==> config.mk <==
export PLATFORM = asap7
export DESIGN_NAME = rgmii_tx_speed_adapter
export DESIGN_NICKNAME = d
export VERILOG_FILES = /design/src/rtl/rgmii_pkg.sv /design/src/rtl/rgmii_txc_phase.sv /design/src/rtl/rgmii_tx_speed_adapter.sv
export SDC_FILE = /design/constraint.sdc
export NUM_CORES = 1
export LEC_CHECK = 0
export BUFFER_PORTS_ARGS = -buffer_cell BUFx2_ASAP7_75t_R
export CORE_MARGIN = 1
export CORE_UTILIZATION = 53
export CORNER = WC
export CTS_BUF_LIST = BUFx8_ASAP7_75t_R
export DETAILED_ROUTE_END_ITERATION = 6
export PLACE_DENSITY_LB_ADDON = 0.25
export SYNTH_ARGS = -nofsm -noshare
export SYNTH_HDL_FRONTEND = slang
export SYNTH_SLANG_ARGS = --single-unit
==> constraint.sdc <==
# times in ps, capacitances in fF
create_clock -name gmii_tx_clk -period 1280 [get_ports gmii_tx_clk]
set_clock_uncertainty 10 [all_clocks]
set_input_delay 128 -clock gmii_tx_clk [delete_from_list [all_inputs] [get_ports gmii_tx_clk]]
set_output_delay 128 -clock gmii_tx_clk [all_outputs]
set_load 1 [all_outputs]
==> src/rtl/rgmii_pkg.sv <==
// Shared definitions for the RGMII transmit speed adapter.
//   SPEED_10/100/1000 : speed encodings used on the speed / speed_active ports
//   tx_state_e        : nibble slot state for 10/100 (LOW nibble, then HIGH nibble)
//   norm_speed()      : folds the reserved code 11 onto 1000M
//   div_sel()         : TXC period in gmii_tx_clk cycles for a speed (1 for 1000M)
package rgmii_pkg;

    localparam logic [1:0] SPEED_10   = 2'b00;
    localparam logic [1:0] SPEED_100  = 2'b01;
    localparam logic [1:0] SPEED_1000 = 2'b10;

    typedef enum logic {
        ST_LOW  = 1'b0,
        ST_HIGH = 1'b1
    } tx_state_e;

    function automatic logic [1:0] norm_speed(input logic [1:0] spd);
        return (spd == 2'b11) ? SPEED_1000 : spd;
    endfunction

    function automatic logic [31:0] div_sel(input logic [1:0]  spd,
                                            input logic [31:0] d10,
                                            input logic [31:0] d100);
        case (spd)
            SPEED_10:  return d10;
            SPEED_100: return d100;
            default:   return 32'd1;
        endcase
    endfunction

endpackage

==> src/rtl/rgmii_txc_phase.sv <==
// TXC phase generator for 10/100 Mb/s.
//   gmii_tx_clk, gmii_tx_rst_n : clock, async active-low reset
//   i_speed     : speed applied this cycle (selects the current TXC period)
//   i_speed_nx  : speed applied next cycle (for the look-ahead last flag)
//   i_restart   : force ph to 0 on this edge (speed (re)latched)
//   o_txc_d0/d1 : TXC bits for the rising/falling half of this cycle
//   o_last      : ph is at DIV-1 this cycle
//   o_last_nx   : ph will be at DIV-1 next cycle
module rgmii_txc_phase
    import rgmii_pkg::*;
#(
    parameter int unsigned DIV_100 = 5,
    parameter int unsigned DIV_10  = 50
) (
    input  logic       gmii_tx_clk,
    input  logic       gmii_tx_rst_n,
    input  logic [1:0] i_speed,
    input  logic [1:0] i_speed_nx,
    input  logic       i_restart,
    output logic       o_txc_d0,
    output logic       o_txc_d1,
    output logic       o_last,
    output logic       o_last_nx
);

    localparam int unsigned PW = $clog2(DIV_10);

    logic [PW-1:0] r_ph;
    logic [31:0]   w_ph;
    logic [31:0]   w_ph_nx;
    logic [31:0]   w_div;
    logic [31:0]   w_div_nx;

    always_comb begin
        w_div     = div_sel(i_speed, DIV_10, DIV_100);
        w_div_nx  = div_sel(i_speed_nx, DIV_10, DIV_100);
        w_ph      = 32'(r_ph);
        o_last    = (w_ph == w_div - 32'd1);
        // At 1000M the period is 1, so ph simply stays at 0.
        w_ph_nx   = (i_restart || o_last) ? 32'd0 : w_ph + 32'd1;
        o_last_nx = (w_ph_nx == w_div_nx - 32'd1);
        // Half-cycle resolution: an odd DIV puts the edge mid-cycle.
        o_txc_d0  = (32'd2 * w_ph) < w_div;
        o_txc_d1  = (32'd2 * w_ph + 32'd1) < w_div;
    end

    always_ff @(posedge gmii_tx_clk or negedge gmii_tx_rst_n) begin
        if (!gmii_tx_rst_n) r_ph <= '0;
        else                r_ph <= w_ph_nx[PW-1:0];
    end

endmodule

==> src/rtl/rgmii_tx_speed_adapter.sv <==
// GMII -> RGMII transmit adapter feeding ODDRX1F primitives, 10/100/1000 Mb/s.
//   gmii_tx_clk, gmii_tx_rst_n   : 125 MHz clock, async active-low reset
//   speed                        : 00=10M 01=100M 10/11=1000M (latched at gaps)
//   gmii_tx_data/en/er           : byte, frame-active, error; taken when ready=1
//   gmii_tx_ready                : inputs are sampled on the edge where this is high
//   txd_d0/d1, ctl_d0/d1         : rising/falling-half data nibble and TX_CTL
//   txc_d0/d1                    : rising/falling-half TXC pattern
//   speed_active                 : speed currently applied
// A sampled byte reaches the DDR outputs one cycle after its sample edge.
module rgmii_tx_speed_adapter
    import rgmii_pkg::*;
#(
    parameter int unsigned DIV_100 = 5,
    parameter int unsigned DIV_10  = 50
) (
    input  logic       gmii_tx_clk,
    input  logic       gmii_tx_rst_n,
    input  logic [1:0] speed,
    input  logic [7:0] gmii_tx_data,
    input  logic       gmii_tx_en,
    input  logic       gmii_tx_er,
    output logic       gmii_tx_ready,
    output logic [3:0] txd_d0,
    output logic [3:0] txd_d1,
    output logic       ctl_d0,
    output logic       ctl_d1,
    output logic       txc_d0,
    output logic       txc_d1,
    output logic [1:0] speed_active
);

    tx_state_e  r_state, w_state_nx;
    logic [1:0] r_speed, w_speed_nx;
    logic       r_first, r_ready, w_ready_nx;
    logic       w_sample, w_spd_upd;
    logic [7:0] r_data;
    logic       r_en, r_er;
    logic       w_txc0, w_txc1, w_last, w_last_nx;
    logic [3:0] w_nib, w_txd0, w_txd1, r_txd0, r_txd1;
    logic       w_ctl0, w_ctl1, w_tc0, w_tc1;
    logic       r_ctl0, r_ctl1, r_tc0, r_tc1;

    rgmii_txc_phase #(
        .DIV_100 (DIV_100),
        .DIV_10  (DIV_10)
    ) u_phase (
        .gmii_tx_clk   (gmii_tx_clk),
        .gmii_tx_rst_n (gmii_tx_rst_n),
        .i_speed       (r_speed),
        .i_speed_nx    (w_speed_nx),
        .i_restart     (w_spd_upd),
        .o_txc_d0      (w_txc0),
        .o_txc_d1      (w_txc1),
        .o_last        (w_last),
        .o_last_nx     (w_last_nx)
    );

    // Next state: speed change only between frames (en=0), except the very
    // first sample after reset, which always takes the requested speed.
    always_comb begin
        w_sample   = r_ready;
        w_spd_upd  = w_sample && (r_first || !gmii_tx_en);
        w_speed_nx = w_spd_upd ? norm_speed(speed) : r_speed;
        w_state_nx = r_state;
        if (w_speed_nx == SPEED_1000 || w_sample)
            w_state_nx = ST_LOW;
        else if (w_last)
            w_state_nx = (r_state == ST_LOW) ? ST_HIGH : ST_LOW;
        // ready is registered, so it is predicted from next-cycle state.
        w_ready_nx = (w_speed_nx == SPEED_1000) ||
                     ((w_state_nx == ST_HIGH) && w_last_nx);
    end

    // DDR pair for the byte held in r_data (already zeroed when en=0).
    always_comb begin
        w_nib = (r_state == ST_HIGH) ? r_data[7:4] : r_data[3:0];
        if (r_speed == SPEED_1000) begin
            w_txd0 = r_data[3:0];
            w_txd1 = r_data[7:4];
            w_tc0  = 1'b1;
            w_tc1  = 1'b0;
        end else begin
            w_txd0 = w_nib;
            w_txd1 = w_nib;
            w_tc0  = w_txc0;
            w_tc1  = w_txc1;
        end
        // TX_CTL carries en while TXC is high and en^er while TXC is low.
        w_ctl0 = w_tc0 ? r_en : (r_en ^ r_er);
        w_ctl1 = w_tc1 ? r_en : (r_en ^ r_er);
    end

    always_ff @(posedge gmii_tx_clk or negedge gmii_tx_rst_n) begin
        if (!gmii_tx_rst_n) r_state <= ST_LOW;
        else                r_state <= w_state_nx;
    end

    always_ff @(posedge gmii_tx_clk or negedge gmii_tx_rst_n) begin
        if (!gmii_tx_rst_n) begin
            r_speed <= SPEED_1000;
            r_first <= 1'b1;
            r_ready <= 1'b0;
            r_data  <= '0;
            r_en    <= 1'b0;
            r_er    <= 1'b0;
            r_txd0  <= '0;
            r_txd1  <= '0;
            r_ctl0  <= 1'b0;
            r_ctl1  <= 1'b0;
            r_tc0   <= 1'b0;
            r_tc1   <= 1'b0;
        end else begin
            r_speed <= w_speed_nx;
            r_ready <= w_ready_nx;
            r_txd0  <= w_txd0;
            r_txd1  <= w_txd1;
            r_ctl0  <= w_ctl0;
            r_ctl1  <= w_ctl1;
            r_tc0   <= w_tc0;
            r_tc1   <= w_tc1;
            if (w_sample) begin
                r_first <= 1'b0;
                r_data  <= gmii_tx_en ? gmii_tx_data : 8'h00;
                r_en    <= gmii_tx_en;
                r_er    <= gmii_tx_er;
            end
        end
    end

    assign gmii_tx_ready = r_ready;
    assign txd_d0        = r_txd0;
    assign txd_d1        = r_txd1;
    assign ctl_d0        = r_ctl0;
    assign ctl_d1        = r_ctl1;
    assign txc_d0        = r_tc0;
    assign txc_d1        = r_tc1;
    assign speed_active  = r_speed;

endmodule

* Word-level counts from Yosys, hierarchy flattened
Index checks and enable logic that the tools add are counted.
** Word-level totals
- Flip-flop bits (word level) :: 33
- Word-level logic and storage cells :: 53
- Input bits :: 14
- Output and inout port bits :: 15
** Cells by class
- Equality and inequality tests :: 7
- Add/sub/neg operators :: 4
- Magnitude comparators :: 2
- Mux-type cells :: 16
- Bitwise operators :: 1
- Reductions and logical operators :: 9
** Operators by type and width (number)
- 32-bit equality test :: 1
- 6-bit by 32-bit equality test with 1-bit output :: 1
- 32-bit by 6-bit less-than comparator with 1-bit output :: 1
- 32-bit 2-to-1 mux :: 1
- 6-bit one-hot mux with 2 select lines :: 2
- 6-bit by 1-bit subtractor with 7-bit output (second input constant) :: 2
- 4-bit 2-to-1 mux :: 3
- 7-bit by 1-bit adder with 8-bit output (second input constant) :: 1
- 8-bit 2-to-1 mux :: 1
- 6-bit by 1-bit adder with 7-bit output (second input constant) :: 1
- 7-bit by 6-bit less-than comparator with 1-bit output :: 1
- 1-bit 2-to-1 mux :: 7
- 2-bit equality test (second input constant) :: 3
- 2-bit by 1-bit equality test with 1-bit output (second input constant) :: 2
- 2-bit zero test :: 2
- 1-bit logical OR :: 4
- 2-bit 2-to-1 mux :: 2
- 1-bit logical AND :: 2
- 1-bit zero test :: 1
- 1-bit XOR :: 1

* Logic depth before layout (Yosys ltp)
Gate-level depths: netlist of the first run.
- Depth in word-level cells :: 10
- Gate-level depth with buffers :: 8
- Depth with buffers taken out :: 7

* Hierarchy
Synthesis of the first run repeated with hierarchy kept, for this count alone.
** Unflattened totals
- Cells, all modules :: 178
- Area, all modules :: 25.325 um2
** By module, submodules not included
- rgmii_tx_speed_adapter :: sequential area each 10.235 um2, area each 17.146 um2, times used 1, cells an instance 112
- rgmii_txc_phase :: sequential area each 2.274 um2, area each 8.179 um2, times used 1, cells an instance 66

* Worst setup path after synthesis of the first run
OpenSTA, ideal clock, no wires.
- Path kind :: input to register
- From :: in gmii_tx_en
- To :: reg r_ready, in the netlist gmii_tx_ready
- Buffers on the path :: 1
- Setup slack :: 834.4 ps
- Required time :: 1236.0 ps
- Data arrival time :: 401.6 ps
- Stages on the path :: 7
- Cell sequence :: BUFx3 > AOI21x1 > AND3x1 > OA21x2 > OR3x1 > AND5x1 > OA21x2
** On the way
- Longest elaborated chain between the ends :: 10
** RTL lines
- start, declared :: RTL line rgmii_tx_speed_adapter.sv:20 : input logic gmii_tx_en,
- 1-bit zero test (*) :: RTL line rgmii_tx_speed_adapter.sv:62 : w_spd_upd = w_sample && (r_first || !gmii_tx_en);
- 1-bit logical OR (*) :: RTL line rgmii_tx_speed_adapter.sv:62
- 1-bit logical AND (*) :: RTL line rgmii_tx_speed_adapter.sv:62
- 2-bit 2-to-1 mux :: RTL line rgmii_tx_speed_adapter.sv:63 : w_speed_nx = w_spd_upd ? norm_speed(speed) : r_speed;
- 2-bit by 1-bit equality test with 1-bit output or 2-bit zero test (tied branches) :: RTL line rgmii_pkg.sv:24 : case (spd)
- 6-bit one-hot mux with 2 select lines :: RTL line rgmii_pkg.sv:24
- 6-bit by 1-bit subtractor with 7-bit output :: RTL line rgmii_txc_phase.sv:41 : o_last_nx = (w_ph_nx == w_div_nx - 32'd1);
- 32-bit equality test :: RTL line rgmii_txc_phase.sv:41
- 1-bit logical AND :: RTL line rgmii_tx_speed_adapter.sv:71 : ((w_state_nx == ST_HIGH) && w_last_nx);
- 1-bit logical OR (*) :: RTL line rgmii_tx_speed_adapter.sv:70 : w_ready_nx = (w_speed_nx == SPEED_1000) ||
- via w_ready_nx :: RTL line rgmii_tx_speed_adapter.sv:34 : logic r_first, r_ready, w_ready_nx;
- end signal, assigned :: RTL line rgmii_tx_speed_adapter.sv:114 : r_ready <= w_ready_nx;
- end, declared :: RTL line rgmii_tx_speed_adapter.sv:34
The timed path passes the listed nets; every way through them passes the cells marked *.
A chain may end at the register's enable or synchronous reset.

* Final worst setup path of the first run
- From :: reg r_ready, in the netlist gmii_tx_ready
- To :: out gmii_tx_ready
** RTL lines
- end, declared :: RTL line rgmii_tx_speed_adapter.sv:22 : output logic gmii_tx_ready,
No word-level cell between the ends.

==> out/metrics.yaml, run 1 <==
cts_htree_levels: 2
ant_nets: 0
row_count: 25
yosys-top-cells-area: "DFFASRHQNx1 (47%), AO21x1 (5.6%), OA21x2 (5.0%)"
setup_viol_count_final: 0
utilization_pct: 65.1
max_freq_ghz: 1.85
syn_inst: 181
cts_tree: "done"
drc: 0
start_util_pct: 56.1
fillers: 265
seqPwrFrac_pct: 37.7
yosysTopAreaCell: "DFFASRHQNx1"
grt_overflow: 0
first_global_vias: 1569
port-buffer-count: 28
slew_headroom_pct: 42.6
die-area_um2: 82.4
hold_violations: 0
tns_ps: 0
switching_share_pct: 35.5
grtUsageTotal_pct: 6.73
clock-root-buffer: "BUFx8"
synth_top_area_share_pct: 47.1
netlist_area_um2: 26.6
synth-async-reset-ratio_pct: 100
whs_ps: 52.1
clk_path_buf_depth: 2
internal_power_mw: 0.0843
finalCritPeriodShare_pct: 42.3
ctsHoldBuffers: 0
clock-sinks: 33
required_ps: 1142
max-vdd-ir-drop_mv: 0.883
die_h_um: 9.08
ys_warn_count: 1
cts_buffers: 5
drt-wirelength-per-cell_um: 1.47
diodes: 0
via_count: 1729
drv_cap: 0
drt_wl_total_um: 417
cp_max_fo: 15
status: "complete, no violations"
ctsResizeCount: 0
r2r_slack_ps: 793
min_period_ps: 541
final_cell_mix: "DFFASRHQNx1 (33), TIEHIx1 (33), BUFx2 (29)"
tightestPinTransition_ps: 184
clk_latency_ps: 66
pin_count: 29
grt_max_degree: 27
coreArea_um2: 47.4
place_ws_ps: 797
powerDensity_nw_per_um2: 4260
postCtsSetupRepairBufs: 0
clkTransAtPathRegs_ps: 20
wl_m2_um: 145
pwr-share-clk_pct: 13.7
syn_area_per_cell_um2: 0.147
fin_nets: 249
wl_m3_um: 209
drive_gt1_share_pct: 29.9
critPathArrivalTime_ps: 403
synth_flop_cell: "DFFASRHQNx1"
end_kind: "primary output"
cp-start-kind: "register"
dr_wl_m4_um: 46
switching_power_mw: 0.0467
synth_seq_area_share_pct: 47.1
area_delta_synth_final_pct: 16.1
ys_seq_elements: 33
place_congestion: 0.492
setup_slack_ps: 739
place.detailed.hpwl_um: 320
rsz0062_at_grt: "false"
drt_iter0_drc: 23
p_leak_nw: 276
drv_slew: 0
grt_pass1_wl_um: 689
crit_type: "register to primary output"
first_pass_iters: 4
yosysUniqueCellTypes: 33
combPwrFrac_pct: 48.5
die_w_um: 9.08
avgViaCountPerCell: 6.09
min_path_type: "primary input to async pin"
[state kept, by name, summed over array words and instances (netlist names)]
name / flops
speed_active: 2
txc_d0: 1
r_data: 8
u_phase.r_ph: 6
r_en: 1
ctl_d1: 1
gmii_tx_ready: 1
r_state: 1
r_er: 1
txd_d0: 4
txd_d1: 4
ctl_d0: 1
r_first: 1
txc_d1: 1
[cells in the mapped netlist, drive strengths merged, types with 2 or more instances]
library cell	number
AND2	7
AND3	13
AND4	4
AND5	2
AO21	17
AO22	3
AOI211	2
BUF	14
DFFASRHQN	33
INV	29
NAND2	11
NOR2	7
OA21	13
OA211	2
OAI21	3
OR2	2
OR3	7
XNOR2	4
[worst max-delay path, stage by stage (launching register included)]
cell	delay [ps]
DFFASRHQNx1	161
INVx1	114
BUFx2	61
[path summary, 6_finish.rpt]
kind / from / endpoint / cells past startpoint
worst min-delay path: gmii_tx_rst_n / u_phase.r_ph[3] / 1
worst min register to register: r_en / r_en / 1
worst max register to register: u_phase.r_ph[0] / gmii_tx_ready / 6
max in group asynchronous: gmii_tx_rst_n / r_first / 2
min in group gmii_tx_clk: r_en / r_en / 1
worst max-delay path: gmii_tx_ready / gmii_tx_ready / 2
[area by class of cell]
type	count	area (um^2)	share of cell area, %
Clock buffer	5	0.875	2.84
Clock inverter	1	0.0583	0.189
Inverter	29	1.46	4.73
Multi-Input combinational cell	104	10.9	35.4
Sequential cell	33	12.5	40.6
Tap cell	50	1.46	4.73
Tie cell	33	1.44	4.68
Timing Repair Buffer	29	2.11	6.86
[power by group through the flow]
| stage | Combinational, mW | Clock (mW) | Sequential (mW) |
|---|---|---|---|
| 3_5_place_dp | 0.0640 | 0 | 0.0499 |
| 4_1_cts | 0.0642 | 0.0183 | 0.0495 |
| 3_3_place_gp | 0.0634 | 0 | 0.0498 |
| 2_1_floorplan | 0.0640 | 0 | 0.0445 |
| 6_report | 0.0637 | 0.0180 | 0.0495 |
| 5_1_grt | 0.0672 | 0.0190 | 0.0504 |
[metal layers]
layer  share of wire [%]  vias up  GRT usage, %
M1                     -      664             -
M2                    35      951          13.8
M3                    50       95          14.2
M4                    11       19          2.84
M5                   3.8        0          1.89
M6                     0        0             0
M7                     0        -             0
[through the flow]
step           power (mW)  instances  instance area (um^2)
4_1_cts             0.132        284                  30.8
5_1_grt             0.137        284                  30.8
2_1_floorplan       0.109        213                  28.0
3_3_place_gp        0.113        278                  29.9
6_report            0.131        284                  30.8
3_5_place_dp        0.114        278                  29.9
[cell families (layout without fill, tap and decap cells)]
group	count (synthesis)	after routing	share of synthesized area (%)
flip-flops	33	33	47.1
AND/OR/NAND/NOR	54	54	19.0
XOR/XNOR	5	5	3.07
buffers and inverters	43	64	11.6
other	1	33	0.165
AO/OA/AOI/OAI	45	45	19.0
No activity file was read; power rests on OpenSTA's default activity.
==> run 2, diff against run 1 <==
ABC_AREA = 1   (was default)
clock period = 550 ps   (was 1280 ps; I/O delays follow)
==> out/metrics.yaml, run 2 <==
first_global_vias: 1755
drv_slew: 0
p_leak_nw: 296
drt-wirelength-per-cell_um: 1.37
coreArea_um2: 50.4
clock-root-buffer: "BUFx8"
netlist_area_um2: 27.8
cp-start-kind: "register"
yosys-top-cells-area: "DFFASRHQNx1 (45%), INVx1 (6.6%), NAND2x1 (5.7%)"
synth_fa_ha_area_share_pct: 0
whs_ps: 7.71
clkTransAtPathRegs_ps: 21
end_kind: "register"
cts_buffers: 5
port-buffer-count: 28
yosysMostFrequentCell: "INVx1"
first_pass_iters: 3
drc: 0
synthTopCellsByCount: "INVx1 (42), DFFASRHQNx1 (33), NAND2x1 (18)"
finalCritPeriodShare_pct: 92.1
start_util_pct: 55.2
required_ps: 576
multiInputGateArea_um2: 12.3
place_congestion: 0.510
switching_share_pct: 41.4
yosys.area_share.simple_pct: 23.8
grtUsageTotal_pct: 6.81
fillers: 283
postCtsSetupRepairBufs: 0
tns_ps: 0
seqPwrFrac_pct: 30.4
status: "complete, no violations"
grt_max_degree: 34
die_w_um: 9.24
max_freq_ghz: 1.98
yosysTopAreaCell: "DFFASRHQNx1"
syn_inst: 201
cts_tree: "done"
final_cell_mix: "INVx1 (43), DFFASRHQNx1 (33), TIEHIx1 (33), BUFx2 (33), NAND2x1 (18)"
r2r_slack_ps: 44
drt_iter0_drc: 16
internal_power_mw: 0.190
r2r-end: "gmii_tx_ready"
synth_seq_area_share_pct: 45.0
powerDensity_nw_per_um2: 9690
setup_slack_ps: 43.7
grt_overflow: 0
synth_compound_area_share_pct: 17.6
yosysUniqueCellTypes: 27
reg_top3: "r_data x8, u_phase.r_ph x6"
utilization_pct: 66.4
clk_latency_ps: 66
synthXorXnorAreaFrac_pct: 2.88
critPathArrivalTime_ps: 533
pin_count: 29
place_area_um2: 32.4
grt_pass1_wl_um: 746
min_path_type: "primary input to register"
die_h_um: 9.24
p_total_mw: 0.324
clk_path_buf_depth: 2
hold_depth: 2
cts_htree_levels: 2
slew_headroom_pct: 30.1
ctsHoldBuffers: 0
drt_wl_total_um: 440
drive_gt1_share_pct: 28.3
area.sequential_um2: 12.5
stdcell_area_um2: 33.5
rr_worst_depth: 9
switching_power_mw: 0.134
ys_warn_count: 1
tightestPinTransition_ps: 224
synth_flop_cell: "DFFASRHQNx1"
ant_nets: 0
dp_cells: 313
min_period_ps: 506
fin_nets: 282
die-area_um2: 85.5
r2r-start: "speed_active[1]"
ctsResizeCount: 0
max_flop_register: "r_data"
avgViaCountPerCell: 5.58
place.detailed.hpwl_um: 356
min_to: "r_data[3]"
final_common_cell: "INVx1"
synth_top_area_share_pct: 45.0
syn_area_per_cell_um2: 0.138
combPwrFrac_pct: 56.2
ys_seq_elements: 33
crit_type: "register to register"
rsz0062_at_grt: "false"
via_count: 1790
pwr-share-clk_pct: 13.5
fin_cells: 321
drv_cap: 0
synth_comb_area_leader: "simple AND/OR/NAND/NOR gates"
hold_violations: 0
setup_viol_count_final: 0
area_delta_synth_final_pct: 20.3
hp-start: "gmii_tx_data[3]"
clock-sinks: 33
cp_max_fo: 7
diodes: 0
place_ws_ps: 43.1
largest_reg_flops: 8
synth-async-reset-ratio_pct: 100
row_count: 26
max-vdd-ir-drop_mv: 2.49
run 2: changes by cell type after synthesis, sizes merged, moves of 6 or more:
| cell | delta |
|---|---|
| AND3 | -10 |
| BUF | -9 |
| INV | +18 |
| NAND2 | +10 |
| NAND3 | +7 |
| NOR2 | +12 |
| OR3 | -6 |
run 2: cells by family (layout without fill, tap and decap cells):
group / after synthesis / in the layout
simple gates: 64 / 64
buf+inv: 52 / 88
compound gates: 46 / 46
flops: 33 / 33
xor+xnor: 5 / 5
other cells: 1 / 33
run 2: per-layer routing:
| metal | track usage (%) | share of wire, % | wire, um | vias to the layer above |
|---|---|---|---|---|
| M7 | 0 | 0 | 0 | - |
| M3 | 14.2 | 52 | 230 | 75 |
| M6 | 0 | 0 | 0 | 0 |
| M1 | - | - | - | 719 |
| M2 | 14.1 | 37 | 161 | 976 |
| M4 | 2.83 | 7.0 | 31 | 20 |
| M5 | 2.12 | 3.6 | 16 | 0 |
run 2: worst max-delay path: stages (launching register included):
cell and delay (ps):
DFFASRHQNx1 146, BUFx2 62, NAND3x1 19, NAND2x1 29
NOR2x2 27, AOI21x1 57, NAND2x1 34, XOR2x2 57
NAND2x1 15, OAI21x1 17
run 2: cell type report:
type / count / area share [%]
inverter: 47 / 6.67
clock inverter: 3 / 0.479
sequential: 33 / 37.4
multi-input combinational: 115 / 36.8
tap: 52 / 4.53
clock buffer: 5 / 2.61
tie: 33 / 4.31
timing repair buffer: 33 / 7.19
run 2: power groups by stage:
stage	clock network, mW	registers (mW)	logic [mW]
after global routing	0.0458	0.100	0.193
after floorplan	0	0.0922	0.166
after global placement	0	0.0995	0.180
final	0.0437	0.0984	0.182
after detailed placement	0	0.0998	0.183
after CTS	0.0442	0.0987	0.183
run 2: how the worst max path moves through the flow:
stage	startpoint	slack [ps]	to
final	speed_active[1]	44	gmii_tx_ready
after global routing	speed_active[1]	27	gmii_tx_ready
after CTS	speed_active[1]	43	gmii_tx_ready
after detailed placement	speed_active[1]	43	gmii_tx_ready
after global placement	speed_active[1]	57	gmii_tx_ready
after floorplan	speed_active[0]	104	gmii_tx_ready
==> run 3, diff against run 2 <==
CELL_PAD_IN_SITES_DETAIL_PLACEMENT = 1   (was default)
CELL_PAD_IN_SITES_GLOBAL_PLACEMENT = 1   (was default)
CORE_UTILIZATION = 47   (was 53)
PLACE_DENSITY = 0.79   (was default)
PLACE_DENSITY_LB_ADDON = default   (was 0.25)
==> out/metrics.yaml, run 3 (synthesis results as in run 2) <==
required_ps: 578
tightestPinTransition_ps: 223
switching_share_pct: 41.9
hold_violations: 0
via_count: 1816
cts_tree: "done"
crit_type: "register to register"
reg_top3: "r_data x8, u_phase.r_ph x6"
seqPwrFrac_pct: 29.7
finalCritPeriodShare_pct: 91.3
grtUsageTotal_pct: 6.85
clock-sinks: 33
first_global_vias: 1843
critPathArrivalTime_ps: 530
drv_slew: 0
die_h_um: 9.69
cp-start-kind: "register"
largest_reg_flops: 8
fin_nets: 283
drt-wirelength-per-cell_um: 1.52
place_congestion: 0.501
max_freq_ghz: 1.99
drc: 0
min_period_ps: 502
grt_overflow: 0
switching_power_mw: 0.138
grt_pass1_wl_um: 832
clkTransAtPathRegs_ps: 22
setup_viol_count_final: 0
combPwrFrac_pct: 56.4
end_kind: "register"
drive_gt1_share_pct: 28.9
min_path_type: "primary input to register"
final_common_cell: "INVx1"
first_pass_iters: 2
slew_headroom_pct: 30.4
internal_power_mw: 0.191
coreArea_um2: 57.6
ctsResizeCount: 0
powerDensity_nw_per_um2: 9770
die_w_um: 9.69
p_leak_nw: 298
clk_latency_ps: 67
rsz0062_at_grt: "false"
final_cell_mix: "INVx1 (42), BUFx2 (34), DFFASRHQNx1 (33), TIEHIx1 (33), NAND2x1 (18)"
drv_cap: 0
ctsHoldBuffers: 0
tns_ps: 0
pin_count: 29
clk_path_buf_depth: 2
port-buffer-count: 28
cts_htree_levels: 2
row_count: 28
max_flop_register: "r_data"
diodes: 0
cts_buffers: 5
postCtsSetupRepairBufs: 0
pwr-share-clk_pct: 13.9
drt_wl_total_um: 495
ant_nets: 0
drt_iter0_drc: 19
fillers: 462
place.detailed.hpwl_um: 402
clock-root-buffer: "BUFx8"
max-vdd-ir-drop_mv: 2.33
die-area_um2: 94.0
setup_slack_ps: 47.9
place_ws_ps: 48.4
start_util_pct: 48.3
area_delta_synth_final_pct: 21.1
avgViaCountPerCell: 5.57
status: "complete, no violations"
grt_max_degree: 34
cp_max_fo: 7
==> run 3: worst max-delay path: stages (launching register included) <==
cell and delay (ps):
DFFASRHQNx1 144, NAND2x2 54, OAI21x1 32, NAND2x2 33, INVx2 20, AOI21x1 55
NAND2x1 34, XOR2x2 57, NAND2x1 15, OAI21x1 18
==> run 3: cell type report <==
| class | count | area (um^2) | share of cell area (%) |
|---|---|---|---|
| Sequential cell | 33 | 12.5 | 37.1 |
| Multi-Input combinational cell | 115 | 12.3 | 36.6 |
| Timing Repair Buffer | 34 | 2.48 | 7.36 |
| Inverter | 47 | 2.23 | 6.62 |
| Tap cell | 56 | 1.63 | 4.85 |
| Tie cell | 33 | 1.44 | 4.28 |
| Clock buffer | 5 | 0.875 | 2.60 |
| Clock inverter | 3 | 0.204 | 0.606 |
==> run 3: worst paths after layout <==
kind | from | endpoint | slack, ps | depth (start not counted)
max in group asynchronous | gmii_tx_rst_n | r_first | 413 | 1
min in group asynchronous | gmii_tx_rst_n | r_data[3] | 22 | 1
hold / removal | gmii_tx_data[3] | r_data[3] | 6 | 2
setup reg to reg | speed_active[0] | gmii_tx_ready | 48 | 9
hold reg to reg | r_first | r_first | 86 | 1
setup / recovery | speed_active[0] | gmii_tx_ready | 48 | 9
==> run 3: power by group through the flow <==
stage | Clock (mW) | Combinational (mW) | Sequential (mW)
2_1_floorplan | 0 | 0.166 | 0.0922
3_3_place_gp | 0 | 0.184 | 0.0986
3_5_place_dp | 0 | 0.187 | 0.0992
4_1_cts | 0.0463 | 0.187 | 0.0980
5_1_grt | 0.0481 | 0.196 | 0.0993
6_report | 0.0457 | 0.186 | 0.0978
==> run 3: per-stage QoR <==
step / hold WS (ps) / instance area, um^2 / utilization [%] / cells / power (mW)
global route: 4.17 / 33.7 / 58.5 / 326 / 0.344
CTS: 6.07 / 33.7 / 58.5 / 326 / 0.332
global placement: 79.8 / 32.6 / 56.7 / 318 / 0.283
floorplan: 2.16 / 29.2 / - / 233 / 0.258
finish: 6.35 / 33.7 / 58.5 / 326 / 0.329
detailed placement: 80.0 / 32.6 / 56.7 / 318 / 0.286
==> run 3: metal layers <==
metal  track usage (%)  vias up  routed length, um
M5                2.55        0                 20
M6                   0        0                  0
M3                15.1       62                268
M7                   0        -                  0
M4                1.60       18                 20
M1                   -      721                  -
M2                13.9     1015                185
